--- config.mk ---
export PLATFORM = ihp-sg13g2
export DESIGN_NAME = addr_key_unlock
export DESIGN_NICKNAME = d
export VERILOG_FILES = /design/src/rtl/addr_key_unlock.sv
export SDC_FILE = /design/constraint.sdc
export NUM_CORES = 1
export LEC_CHECK = 0
export ABC_AREA = 1
export BUFFER_PORTS_ARGS = -buffer_cell sg13g2_buf_4
export CORE_MARGIN = 18
export CORE_UTILIZATION = 55
export DETAILED_ROUTE_END_ITERATION = 6
export MAX_ROUTING_LAYER = Metal4
export PLACE_DENSITY = 0.86
export SLEW_MARGIN = 0
export SYNTH_ARGS = -nofsm -noshare
export SYNTH_HDL_FRONTEND = slang
export SYNTH_SLANG_ARGS = --single-unit
--- constraint.sdc ---
create_clock -name clk -period 2.65 [get_ports clk]
set_input_delay 0.1325 -clock clk [delete_from_list [all_inputs] [get_ports clk]]
set_output_delay 0.1325 -clock clk [all_outputs]
set_load 0.01 [all_outputs]
--- src/rtl/addr_key_unlock.sv ---
// Purpose: opens a registered unlock enable after a programmed sequence of written address-field values.
// Latency: one cycle from the qualifying write strobe to the stage, unlocked and pulse outputs.
// Backpressure: none; each qualified write is consumed in its own cycle and is ignored during lockout.
module addr_key_unlock #(
    parameter int                          FIELD_W     = 4,
    parameter int                          KEY_LEN     = 4,
    parameter logic [KEY_LEN*FIELD_W-1:0]  KEY         = 16'h28A9,
    parameter logic [FIELD_W-1:0]          RELOCK      = 4'hF,
    parameter int                          TIMEOUT     = 255,
    parameter int                          FAIL_MAX    = 3,
    parameter int                          LOCKOUT_CYC = 4095
) (
    input  logic                           clk,
    input  logic                           rst_n,
    input  logic                           sel,
    input  logic                           wr,
    input  logic [FIELD_W-1:0]             field,
    output logic                           unlocked,
    output logic [$clog2(KEY_LEN+1)-1:0]   stage,
    output logic                           unlock_p,
    output logic                           fail_p,
    output logic                           lockout
);

    localparam int SW = $clog2(KEY_LEN + 1);
    localparam int IW = $clog2(TIMEOUT + 1);
    localparam int LW = $clog2(LOCKOUT_CYC + 1);

    localparam logic [SW-1:0] STAGE_LAST = SW'(KEY_LEN - 1);
    localparam logic [SW-1:0] STAGE_FULL = SW'(KEY_LEN);
    localparam logic [IW-1:0] IDLE_LAST  = IW'(TIMEOUT - 1);
    localparam logic [LW-1:0] LOCK_LAST  = LW'(LOCKOUT_CYC - 1);
    localparam logic [3:0]    FAIL_LAST  = 4'(FAIL_MAX - 1);

    typedef enum logic [1:0] {
        S_IDLE,
        S_MATCH,
        S_UNLOCKED,
        S_LOCKOUT
    } state_t;

    state_t            state_q;
    logic [SW-1:0]     stage_q;
    logic [IW-1:0]     idle_q;
    logic [LW-1:0]     lock_q;
    logic [3:0]        fail_q;
    logic              strobe_q;
    logic              unlocked_q;
    logic              unlock_p_q;
    logic              fail_p_q;
    logic              lockout_q;

    // Key table indexed by stage; sized to the full stage range so any stage value is a legal index.
    logic [FIELD_W-1:0] key_tab [2**SW];

    for (genvar g = 0; g < 2**SW; g++) begin : g_key
        if (g < KEY_LEN) begin : g_used
            assign key_tab[g] = KEY[(KEY_LEN-1-g)*FIELD_W +: FIELD_W];
        end else begin : g_unused
            assign key_tab[g] = '0;
        end
    end

    logic strobe;
    logic qa;
    logic hit;
    logic hit0;
    logic mismatch;
    logic timeout;
    logic fail_ev;
    logic lock_ev;

    // Rising-edge strobe qualification, key compare for the current step, and abort conditions.
    always_comb begin
        strobe   = sel & wr;
        qa       = strobe & ~strobe_q;
        hit      = (field == key_tab[stage_q]);
        hit0     = (field == key_tab[0]);
        mismatch = (state_q == S_MATCH) && qa && !hit;
        timeout  = (state_q == S_MATCH) && !qa && (idle_q == IDLE_LAST);
        fail_ev  = mismatch | timeout;
        lock_ev  = fail_ev && (fail_q >= FAIL_LAST);
    end

    // Sequence FSM with counters and registered outputs; aborts take precedence over step handling.
    always_ff @(posedge clk or negedge rst_n) begin
        if (!rst_n) begin
            state_q    <= S_IDLE;
            stage_q    <= '0;
            idle_q     <= '0;
            lock_q     <= '0;
            fail_q     <= '0;
            strobe_q   <= 1'b0;
            unlocked_q <= 1'b0;
            unlock_p_q <= 1'b0;
            fail_p_q   <= 1'b0;
            lockout_q  <= 1'b0;
        end else begin
            strobe_q   <= strobe;
            unlock_p_q <= 1'b0;
            fail_p_q   <= 1'b0;
            if (fail_ev) begin
                fail_p_q <= 1'b1;
                idle_q   <= '0;
                if (fail_q != 4'hF) begin
                    fail_q <= fail_q + 4'd1;
                end
                if (lock_ev) begin
                    // Lockout wins over restarting at step 1.
                    state_q   <= S_LOCKOUT;
                    stage_q   <= '0;
                    lockout_q <= 1'b1;
                    lock_q    <= '0;
                end else if (mismatch && hit0) begin
                    state_q <= S_MATCH;
                    stage_q <= SW'(1);
                end else begin
                    state_q <= S_IDLE;
                    stage_q <= '0;
                end
            end else begin
                case (state_q)
                    S_IDLE, S_MATCH: begin
                        if (qa && hit) begin
                            idle_q <= '0;
                            if (stage_q == STAGE_LAST) begin
                                state_q    <= S_UNLOCKED;
                                stage_q    <= STAGE_FULL;
                                unlocked_q <= 1'b1;
                                unlock_p_q <= 1'b1;
                                fail_q     <= '0;
                            end else begin
                                state_q <= S_MATCH;
                                stage_q <= stage_q + SW'(1);
                            end
                        end else if (state_q == S_IDLE) begin
                            idle_q <= '0;
                        end else if (idle_q != IDLE_LAST) begin
                            idle_q <= idle_q + IW'(1);
                        end
                    end
                    S_UNLOCKED: begin
                        if (qa && field == RELOCK) begin
                            state_q    <= S_IDLE;
                            stage_q    <= '0;
                            unlocked_q <= 1'b0;
                            idle_q     <= '0;
                        end
                    end
                    S_LOCKOUT: begin
                        if (lock_q == LOCK_LAST) begin
                            state_q   <= S_IDLE;
                            lockout_q <= 1'b0;
                            fail_q    <= '0;
                            lock_q    <= '0;
                            idle_q    <= '0;
                        end else begin
                            lock_q <= lock_q + LW'(1);
                        end
                    end
                    default: begin
                        state_q <= S_IDLE;
                        stage_q <= '0;
                    end
                endcase
            end
        end
    end

    assign unlocked = unlocked_q;
    assign stage    = stage_q;
    assign unlock_p = unlock_p_q;
    assign fail_p   = fail_p_q;
    assign lockout  = lockout_q;

endmodule

==> results.ini, run 1 <==
[yosys]
yosysSeqAreaShare=0.475
yosys-top-cells-area=dfrbpq_1 47%, nand2_1 14%, nor2_1 6.2%, o21ai_1 4.4%, xnor2_1 4.1%
synth_cells=247
netlist_top_cells_count=67 x nand2_1, 34 x dfrbpq_1, 30 x nor2_1
synthFlopType=dfrbpq_1
yosysTopAreaCellShare=0.475
yosysMostFrequentCell=nand2_1
syn_nets=255
ys_types=21
synth_top_area_cell=dfrbpq_1
synth_area_per_cell_um2=14.2
netlist_area_mm2=0.00351
synth-seq-cells=34
ys_warn_count=1

[critical_path]
critPathKind=reg -> reg
rrSetupSlack_ps=1070
cp_max_fo=8
crit_family=simple AND/OR/NAND/NOR gates
worst-path-stages=12
start_kind=flop
worst-path-buf-inv=2
cp_data_arrival_time_ps=1670
rr_worst_depth=12
critPathRequiredTime_ps=2740
slowest_stage=dfrbpq_1
end_kind=flop
cp_common_cell=nand2_2
cp_cell_sequence=nand2_2 > nor2_2 > nand2_2 > nand2_2 > nand3_1 > nand2_1 > nand2_2 > a21oi_2 > buf_1 > buf_1 > nand2_1 > o21ai_1
max_stage_delay_ps=250

[finish]
fin_nets=287
num-fill-cells=307
multi_input_area_mm2=0.00167
ff_latch_area_mm2=0.00167
syn_to_final_growth_pct=11.0
drive_gt1_frac=0.127
num_antenna_cells=0
final_cells=283

[place]
globalplace.congestion=0.579
port_buffers=14
dp_hpwl_um=4110
place_inst=268

[die]
fp-row-count=20
io_pins=15
core_area_mm2=0.00599
nWellTaps=0
die_x_um=116
die_h_um=116
dieArea_mm2=0.0134
start_util=0.586

[global_routing]
grt_pass1_vias=1605
grt_max_degree=9
antenna_found_initial=0
overflow=0
grt_pass1_wl_um=8860
grt_usage=0.0804

[clock_tree]
cts_resized=0
clk_pin_slew_ps=40
insertion_delay_ps=220
cts_setup_buffers=0
cts_buffer_depth=2
cts_root_buffer=buf_4
cts_hold_buf=0
clock_sinks=34
h-tree-depth=3
cts_tree=done
cts_made_buffers=9

[pwr]
p_switching_uw=434
pwr-share-clk=0.160
sequentialPowerShare=0.578
pwr-share-comb=0.262
switching_share=0.275
powerDensity_mw_per_mm2=404
p_int_uw=1140
worst_ir_drop_vdd_uv=3930
p_leak_uw=0.149

[drt]
drc=0
drt-total-wl_um=5270
via_per_inst=5.67
antenna_left=0
vias=1604
drt-pass1-iter-count=4
drtIter0Drc=74
wl_per_cell_um=18.6

[timing]
worstMarginPinSlew_ps=256
final_max_slew_viol_count=0
setup-violations-final=0
clock_skew_ps=4.96
fin_tns_setup_ps=0
max_freq_mhz=635
finalCriticalPeriod_ps=1580
drv_fanout=0
hold_viol=0
finalCritPeriodShare=0.595
slew_headroom=0.898
rsz0062_at_grt=false

[status]
status=completed

[min_path]
hold_path_class=in -> reg
min_path_cells=3

[run]
cap_violations=0

[layout make-up]
type | count | area share
Multi-Input combinational cell | 187 | 0.428
Sequential cell | 34 | 0.428
Clock inverter | 6 | 0.00839
Timing Repair Buffer | 23 | 0.0690
Clock buffer | 9 | 0.0336
Inverter | 24 | 0.0336
[tightest hold or removal path, delay by kind of cell]
kind / cells / cell delay [ps]
buffers and inverters: 2 / 90
and+or+nand+nor: 1 / 40
[power by group through the flow]
stage / clock [uW] / combinational (uW) / sequential, uW
after detailed placement: 0 / 411 / 918
after global placement: 0 / 402 / 914
after global routing: 279 / 466 / 920
final: 252 / 412 / 910
after floorplan: 0 / 298 / 909
after CTS: 261 / 413 / 910
[layer usage]
layer / vias to the layer above / GRT usage / wire [um]
Metal1: 878 / - / -
Metal4: 0 / 0 / 136
Metal2: 690 / 0.153 / 2920
Metal3: 36 / 0.0866 / 2220
Metal5: - / - / 0
[flip-flops by register name, summed over array words and instances, names as in the netlist]
| register | flops |
|---|---|
| idle_q | 8 |
| fail_q | 4 |
| lockout | 1 |
| stage | 3 |
| state_q | 2 |
| strobe_q | 1 |
| fail_p | 1 |
| unlocked | 1 |
| unlock_p | 1 |
| lock_q | 12 |
[per-stage QoR]
step | setup slack (ps) | total power, uW | area, um2 | utilization | hold WS (ps)
2_1_floorplan | 1420 | 1210 | 3510 | - | 224
3_3_place_gp | 1230 | 1320 | 3730 | 0.623 | 278
3_5_place_dp | 1120 | 1330 | 3730 | 0.623 | 283
4_1_cts | 1100 | 1580 | 3890 | 0.650 | 63.5
5_1_grt | 910 | 1670 | 3890 | 0.650 | 59.7
6_report | 1070 | 1570 | 3890 | 0.650 | 69.1
[cell usage in the layout (no fill, tap or decap)]
cell      instances
nor4_1            1
xor2_1            5
dfrbpq_1         34
nand2_1          67
a21oi_2           2
nand4_1           6
buf_4            23
o21ai_1          17
nor2_2            5
nor2b_2           1
nor2b_1          10
a21oi_1           6
buf_1             9
nor2_1           30
nand2b_1          2
a21o_1            2
xnor2_1          10
inv_1            30
nand2_2           5
nand3_1          12
nand3b_1          3
nor3_1            3
[logic make-up after synthesis]
family / after synthesis / synth area share
simple gates: 145 / 0.338
flops: 34 / 0.475
compound gates: 27 / 0.0750
buf+inv: 26 / 0.0507
xor+xnor: 15 / 0.0620
[path summary, 6_finish.rpt]
path	from	endpoint
min in group asynchronous	rst_n	lock_q[11]
max reg2reg	stage[0]	lock_q[8]
max in group asynchronous	rst_n	stage[0]
min	sel	strobe_q
max	stage[0]	lock_q[8]
min reg2reg	fail_q[2]	fail_q[2]
(Power assumes the default switching activity.)
==> inputs of run 2 (changes only) <==
--- a/config.mk
+++ b/config.mk
@@ -8,10 +8,10 @@
 export ABC_AREA = 1
 export BUFFER_PORTS_ARGS = -buffer_cell sg13g2_buf_4
 export CORE_MARGIN = 18
-export CORE_UTILIZATION = 55
+export CORE_UTILIZATION = 54
 export DETAILED_ROUTE_END_ITERATION = 6
 export MAX_ROUTING_LAYER = Metal4
-export PLACE_DENSITY = 0.86
+export PLACE_DENSITY = 0.88
 export SLEW_MARGIN = 0
 export SYNTH_ARGS = -nofsm -noshare
 export SYNTH_HDL_FRONTEND = slang
==> constraint.sdc (replaced) <==
create_clock -name clk -period 1.27 [get_ports clk]
set_input_delay 0.0635 -clock clk [delete_from_list [all_inputs] [get_ports clk]]
set_output_delay 0.0635 -clock clk [all_outputs]
set_load 0.01 [all_outputs]
==> run 2 against run 1 <==
Effect of this change:
- the run now ends with setup timing unresolved
- setup slack got worse by 1100 ps
- final cell count rose by 15%
- critical path depth unchanged
- sequential share of layout area decreased by 4.9 points
- global-route usage up 1.2 points
- first-iteration DRC count is 38% higher
- critical path type unchanged
- critical endpoint is now lock_q[3]
==> results.ini, run 2 (same netlist as run 1, synthesis figures left out) <==
[die]
start_util=0.551  ; was 0.586
fp-row-count=21  ; was 20
die_x_um=117  ; was 116 um
die_h_um=117  ; was 116 um
io_pins=15  ; unchanged
dieArea_mm2=0.0136  ; was 0.0134 mm2
core_area_mm2=0.00636  ; was 0.00599 mm2
nWellTaps=0  ; unchanged

[global_routing]
overflow=0  ; unchanged
grt_max_degree=9  ; unchanged
grt_pass1_vias=1785  ; was 1605
antenna_found_initial=0  ; unchanged
grt_usage=0.0920  ; was 0.0804
grt_pass1_wl_um=10100  ; was 8860 um

[drt]
wl_per_cell_um=19.2  ; was 18.6 um
antenna_left=0  ; unchanged
vias=1848  ; was 1604
drt-total-wl_um=6260  ; was 5270 um
drtIter0Drc=102  ; was 74
drc=0  ; unchanged
drt-pass1-iter-count=4  ; unchanged
via_per_inst=5.69  ; was 5.67

[finish]
syn_to_final_growth_pct=25.7  ; was 11.0%
reg_top3=lock_q: 12 flops, idle_q: 8 flops, fail_q: 4 flops  ; unchanged
fin_nets=329  ; was 287
largest_register_ffs=12  ; unchanged
regMostFlops=lock_q  ; unchanged
num_antenna_cells=0  ; unchanged
fin_area_mm2=0.00441  ; was 0.00389 mm2
final_cells=325  ; was 283
final_common_cell=nand2_1  ; unchanged
layout_common_cells=50 x nand2_1, 41 x buf_1, 31 x dfrbpq_1  ; was 67 x nand2_1, 34 x dfrbpq_1, 30 x inv_1, 30 x nor2_1, 23 x buf_4
drive_gt1_frac=0.225  ; was 0.127

[pwr]
pwr-share-comb=0.330  ; was 0.262
p_leak_uw=0.152  ; was 0.149 uW
p_switching_uw=1060  ; was 434 uW
sequentialPowerShare=0.522  ; was 0.578
pwr-share-clk=0.148  ; was 0.160
switching_share=0.291  ; was 0.275
p_int_uw=2590  ; was 1140 uW
powerDensity_mw_per_mm2=827  ; was 404 mW/mm2
worst_ir_drop_vdd_uv=13300  ; was 3930 uV

[clock_tree]
h-tree-depth=3  ; unchanged
clock_sinks=34  ; unchanged
insertion_delay_ps=230  ; was 220 ps
cts_root_buffer=buf_4  ; unchanged
cts_buffer_depth=2  ; unchanged
cts_made_buffers=9  ; unchanged
clk_pin_slew_ps=40  ; about the same
cts_tree=done  ; unchanged

[status]
status=finished, violations left  ; was completed
violations=setup timing

[critical_path]
rrSetupSlack_ps=-60  ; was 1070 ps
critPathRequiredTime_ps=1360  ; was 2740 ps
cp_max_fo=7  ; was 8
end_kind=flop  ; unchanged
start_kind=flop  ; unchanged
cp_data_arrival_time_ps=1420  ; was 1670 ps
critPathKind=reg -> reg  ; unchanged

[place]
port_buffers=14  ; unchanged
place_inst=290  ; was 268
place_area_mm2=0.00391  ; was 0.00373 mm2
dp_hpwl_um=4410  ; was 4110 um
globalplace.congestion=0.557  ; was 0.579
detailedPlace.worstSlack_ps=-130  ; was 1120 ps

[timing]
drv_fanout=0  ; unchanged
final_max_slew_viol_count=0  ; unchanged
finalCritPeriodShare=1.05  ; was 0.595
rsz0062_at_grt=true  ; was false
finalCriticalPeriod_ps=1330  ; was 1580 ps
worstMarginPinSlew_ps=223  ; was 256 ps
slew_headroom=0.911  ; was 0.898
clock_skew_ps=7.06  ; was 4.96 ps
setup-violations-final=27  ; was 0
hold_viol=0  ; unchanged
setup_ws_ps=-61.8  ; was 1070 ps
max_freq_mhz=751  ; was 635 MHz

[min_path]
hold_path_class=in -> async  ; was in -> reg

[run]
cap_violations=0  ; unchanged

run 2: final timing paths:
check / end / cells after the start / start
setup / recovery: lock_q[3] / 12 / stage[2]
hold / removal: lock_q[9] / 1 / rst_n
setup reg to reg: lock_q[3] / 12 / stage[2]
hold reg to reg: fail_q[1] / 2 / fail_q[1]
max in group asynchronous: fail_q[3] / 3 / rst_n
min in group clk: stage[0] / 7 / field[1]
run 2: worst max-delay path, stage by stage, from the launching register on:
cell      delay (ps)
dfrbpq_2         220
buf_8             90
nor2_2            70
nand2_2           60
nand2_2           40
nand3_1          110
nand2_1           70
nand2_2           80
buf_8            100
a21oi_2          110
buf_8            120
nand2_2           50
o21ai_1           60
run 2: timing repair:
item                                    CTS  global route
resized for setup                        13            27
hold endpoints to repair                  1             0
endpoints found under the setup margin   29            31
setup buffers                             8            11
pin swaps                                 3            11
hold buffers                              1             0
run 2: stage by stage:
step	total power [uW]	utilization	hold WS, ps	TNS (ps)
3_3_place_gp	2810	0.615	229	-20.6
2_1_floorplan	2520	-	155	0
5_1_grt	3850	0.693	0.750	-3880
4_1_cts	3480	0.662	21.9	-23.1
6_report	3650	0.693	24.9	-779
3_5_place_dp	2850	0.615	237	-1410
run 2: metal layers:
layer / vias to the layer above / share of wire / routed length (um) / GRT usage
Metal1: 972 / - / - / -
Metal2: 812 / 0.56 / 3500 / 0.182
Metal3: 64 / 0.39 / 2430 / 0.0920
Metal4: 0 / 0.051 / 322 / 0.00245
Metal5: - / 0 / 0 / -
run 2: power by group through the flow:
stage / Clock, uW / Sequential (uW) / Combinational (uW)
after global routing: 597 / 1930 / 1330
after global placement: 0 / 1900 / 908
after floorplan: 0 / 1900 / 621
final: 540 / 1910 / 1200
after detailed placement: 0 / 1900 / 942
after CTS: 549 / 1900 / 1040
run 2: layout make-up:
cell class	count	area, um2
Fill cell	296	1950
Inverter	24	131
Clock buffer	9	131
Sequential cell	34	1670
Timing Repair Buffer	65	686
Multi-Input combinational cell	187	1760
Clock inverter	6	32.7
==> inputs of run 3 (changes only) <==
--- a/config.mk
+++ b/config.mk
@@ -12,6 +12,7 @@
 export DETAILED_ROUTE_END_ITERATION = 6
 export MAX_ROUTING_LAYER = Metal4
 export PLACE_DENSITY = 0.88
+export SETUP_SLACK_MARGIN = 0.5
 export SLEW_MARGIN = 0
 export SYNTH_ARGS = -nofsm -noshare
 export SYNTH_HDL_FRONTEND = slang
==> run 3 against run 2 <==
Effect of this change:
- the flow still finishes with violations (setup timing)
- power increased by 7.9%
- hold slack got worse by 12 ps
- largest cell class unchanged
- critical endpoint is now fail_q[1]
- global-route usage increased by 0.083 points
- highest routed layer unchanged
==> results.ini, run 3 (same netlist as run 1, synthesis figures left out) <==
[clock_tree]
cts_root_buffer=buf_4  ; unchanged
insertion_delay_ps=230  ; about the same
cts_buffer_depth=2  ; unchanged
clock_sinks=34  ; unchanged
cts_tree=done  ; unchanged
h-tree-depth=3  ; unchanged
clk_pin_slew_ps=40  ; about the same
cts_made_buffers=9  ; unchanged

[min_path]
hold_path_class=in -> reg  ; was in -> async
min_path_cells=3

[place]
globalplace.congestion=0.563  ; was 0.557
place_inst=286  ; was 290
detailedPlace.worstSlack_ps=-58.1  ; was -130 ps
dp_hpwl_um=4330  ; was 4410 um
port_buffers=14  ; unchanged

[die]
io_pins=15  ; unchanged
die_x_um=117  ; unchanged
nWellTaps=0  ; unchanged
die_h_um=117  ; unchanged
core_area_mm2=0.00636  ; unchanged
fp-row-count=21  ; unchanged
dieArea_mm2=0.0136  ; unchanged
start_util=0.551  ; unchanged

[drt]
vias=2022  ; was 1848
drc=0  ; unchanged
drt-pass1-iter-count=4  ; unchanged
via_per_inst=5.91  ; was 5.69
drt-total-wl_um=7480  ; was 6260 um
wl_per_cell_um=21.9  ; was 19.2 um
drtIter0Drc=153  ; was 102
antenna_left=0  ; unchanged

[timing]
clock_skew_ps=8.12  ; was 7.06 ps
rsz0062_at_grt=true  ; unchanged
worstMarginPinSlew_ps=254  ; was 223 ps
slew_headroom=0.899  ; was 0.911
fin_tns_setup_ps=-2770  ; was -779 ps
drv_fanout=0  ; unchanged
setup-violations-final=30  ; was 27
finalCriticalPeriod_ps=1440  ; was 1330 ps
final_max_slew_viol_count=0  ; unchanged
hold_viol=0  ; unchanged
max_freq_mhz=695  ; was 751 MHz
setup_ws_ps=-168  ; was -61.8 ps
finalCritPeriodShare=1.13  ; was 1.05

[finish]
num-fill-cells=249  ; was 296
fin_util=0.741  ; was 0.693
syn_to_final_growth_pct=34.3  ; was 25.7%
final_common_cell=buf_1  ; was nand2_1
multi_input_area_mm2=0.00182  ; was 0.00176 mm2
final_cells=342  ; was 325
largest_register_ffs=12  ; unchanged
regMostFlops=lock_q  ; unchanged
num_antenna_cells=0  ; unchanged
ff_latch_area_mm2=0.00167  ; unchanged
drive_gt1_frac=0.301  ; was 0.225
fin_nets=346  ; was 329
layout_common_cells=47 x buf_1, 40 x nand2_1, 32 x nand2_2  ; was 50 x nand2_1, 41 x buf_1, 31 x dfrbpq_1
reg_top3=lock_q: 12 flops, idle_q: 8 flops, fail_q: 4 flops  ; unchanged

[critical_path]
cp_data_arrival_time_ps=1540  ; was 1420 ps
slowest_stage=dfrbpq_2  ; unchanged
cp_cell_sequence=buf_8 > nor2_2 > nor2_2 > xnor2_1 > nand3_1 > nand2_1 > nand2_2 > buf_8 > buf_16 > nand2_2 > nand2_2 > nand2_2 > nand2_2 > nand2_1  ; was buf_8 > nor2_2 > nand2_2 > nand2_2 > nand3_1 > nand2_1 > nand2_2 > buf_8 > a21oi_2 > buf_8 > nand2_2 > o21ai_1
critPathRequiredTime_ps=1370  ; was 1360 ps
cp_max_fo=6  ; was 7
start_kind=flop  ; unchanged
worst-path-stages=14  ; was 12
max_stage_delay_ps=200  ; was 220 ps
cp_common_cell=nand2_2  ; unchanged
worst-path-buf-inv=3  ; unchanged
critPathKind=reg -> reg  ; unchanged
crit_family=simple AND/OR/NAND/NOR gates  ; unchanged
rr_worst_depth=14  ; was 12
end_kind=flop  ; unchanged

[global_routing]
grt_pass1_wl_um=10300  ; was 10100 um
grt_usage=0.0929  ; was 0.0920
antenna_found_initial=0  ; unchanged
grt_max_degree=9  ; unchanged
grt_pass1_vias=1782  ; was 1785
overflow=0  ; unchanged

[pwr]
powerDensity_mw_per_mm2=835  ; was 827 mW/mm2
p_leak_uw=0.145  ; was 0.152 uW
worst_ir_drop_vdd_uv=6500  ; was 13300 uV
power.total_uw=3930  ; was 3650 uW

[run]
cap_violations=0  ; unchanged

[status]
status=finished, violations left  ; unchanged
violations=setup timing  ; unchanged

==> run 3: changes by cell type in the layout (fill, tap and decap cells not counted) <==
cell | before | now
a21oi_2 | 2 | 3
nand2_1 | 50 | 40
inv_2 | 0 | 1
buf_16 | 0 | 2
buf_2 | 3 | 11
a21oi_1 | 6 | 5
nor2_1 | 26 | 20
nand2_2 | 22 | 32
buf_1 | 41 | 47
dlygate4sd3_1 | 1 | 0
buf_8 | 6 | 8
nor2_2 | 9 | 15
inv_1 | 30 | 29
==> run 3: layout make-up <==
class / instances / area share
clock inverters: 6 / 0.00693
inverters: 24 / 0.0281
flip-flops and latches: 34 / 0.355
clock buffers: 9 / 0.0277
repair buffers: 82 / 0.196
multi-input cells: 187 / 0.387
==> run 3: per-stage QoR <==
| step | area (um2) | hold slack (ps) |
|---|---|---|
| 2_1_floorplan | 3540 | 155 |
| 5_1_grt | 4710 | 6.67 |
| 3_3_place_gp | 3900 | 228 |
| 4_1_cts | 4320 | 8.08 |
| 6_report | 4710 | 13.3 |
| 3_5_place_dp | 3900 | 244 |
==> run 3: worst paths after layout <==
| path | slack (ps) | to | startpoint |
|---|---|---|---|
| hold reg to reg | 310 | unlocked | unlocked |
| hold / removal | 10 | strobe_q | sel |
| setup reg to reg | -170 | fail_q[1] | stage[0] |
| min in group asynchronous | 50 | lock_q[10] | rst_n |
| setup / recovery | -170 | fail_q[1] | stage[0] |
| max in group asynchronous | 940 | lock_q[5] | rst_n |
==> run 3: what timing repair did <==
action                                  CTS  global route
cloned                                    0             0
hold buffers                              0             0
endpoints found under the setup margin   33            33
setup buffers                            24            17
gates resized for setup                  21            45
pin swaps                                10            24
==> run 3: where the power goes <==
part	switching [uW]	internal, uW
Sequential	134	1770
Clock	263	273
Combinational	789	703
Total	1190	2750
==> run 3: worst register-to-register path, delay by kind of cell, from the launching register on <==
kind / cells / stage delay [ps]
buffers and inverters: 3 / 270
XOR/XNOR: 1 / 90
flip-flops: 1 / 200
AND/OR/NAND/NOR: 10 / 780
==> run 3: per-layer routing <==
metal	routed length, um	GRT usage	up-vias
Metal5	0	-	-
Metal3	2620	0.0829	97
Metal4	595	0	0
Metal1	-	-	1003
Metal2	4260	0.199	922
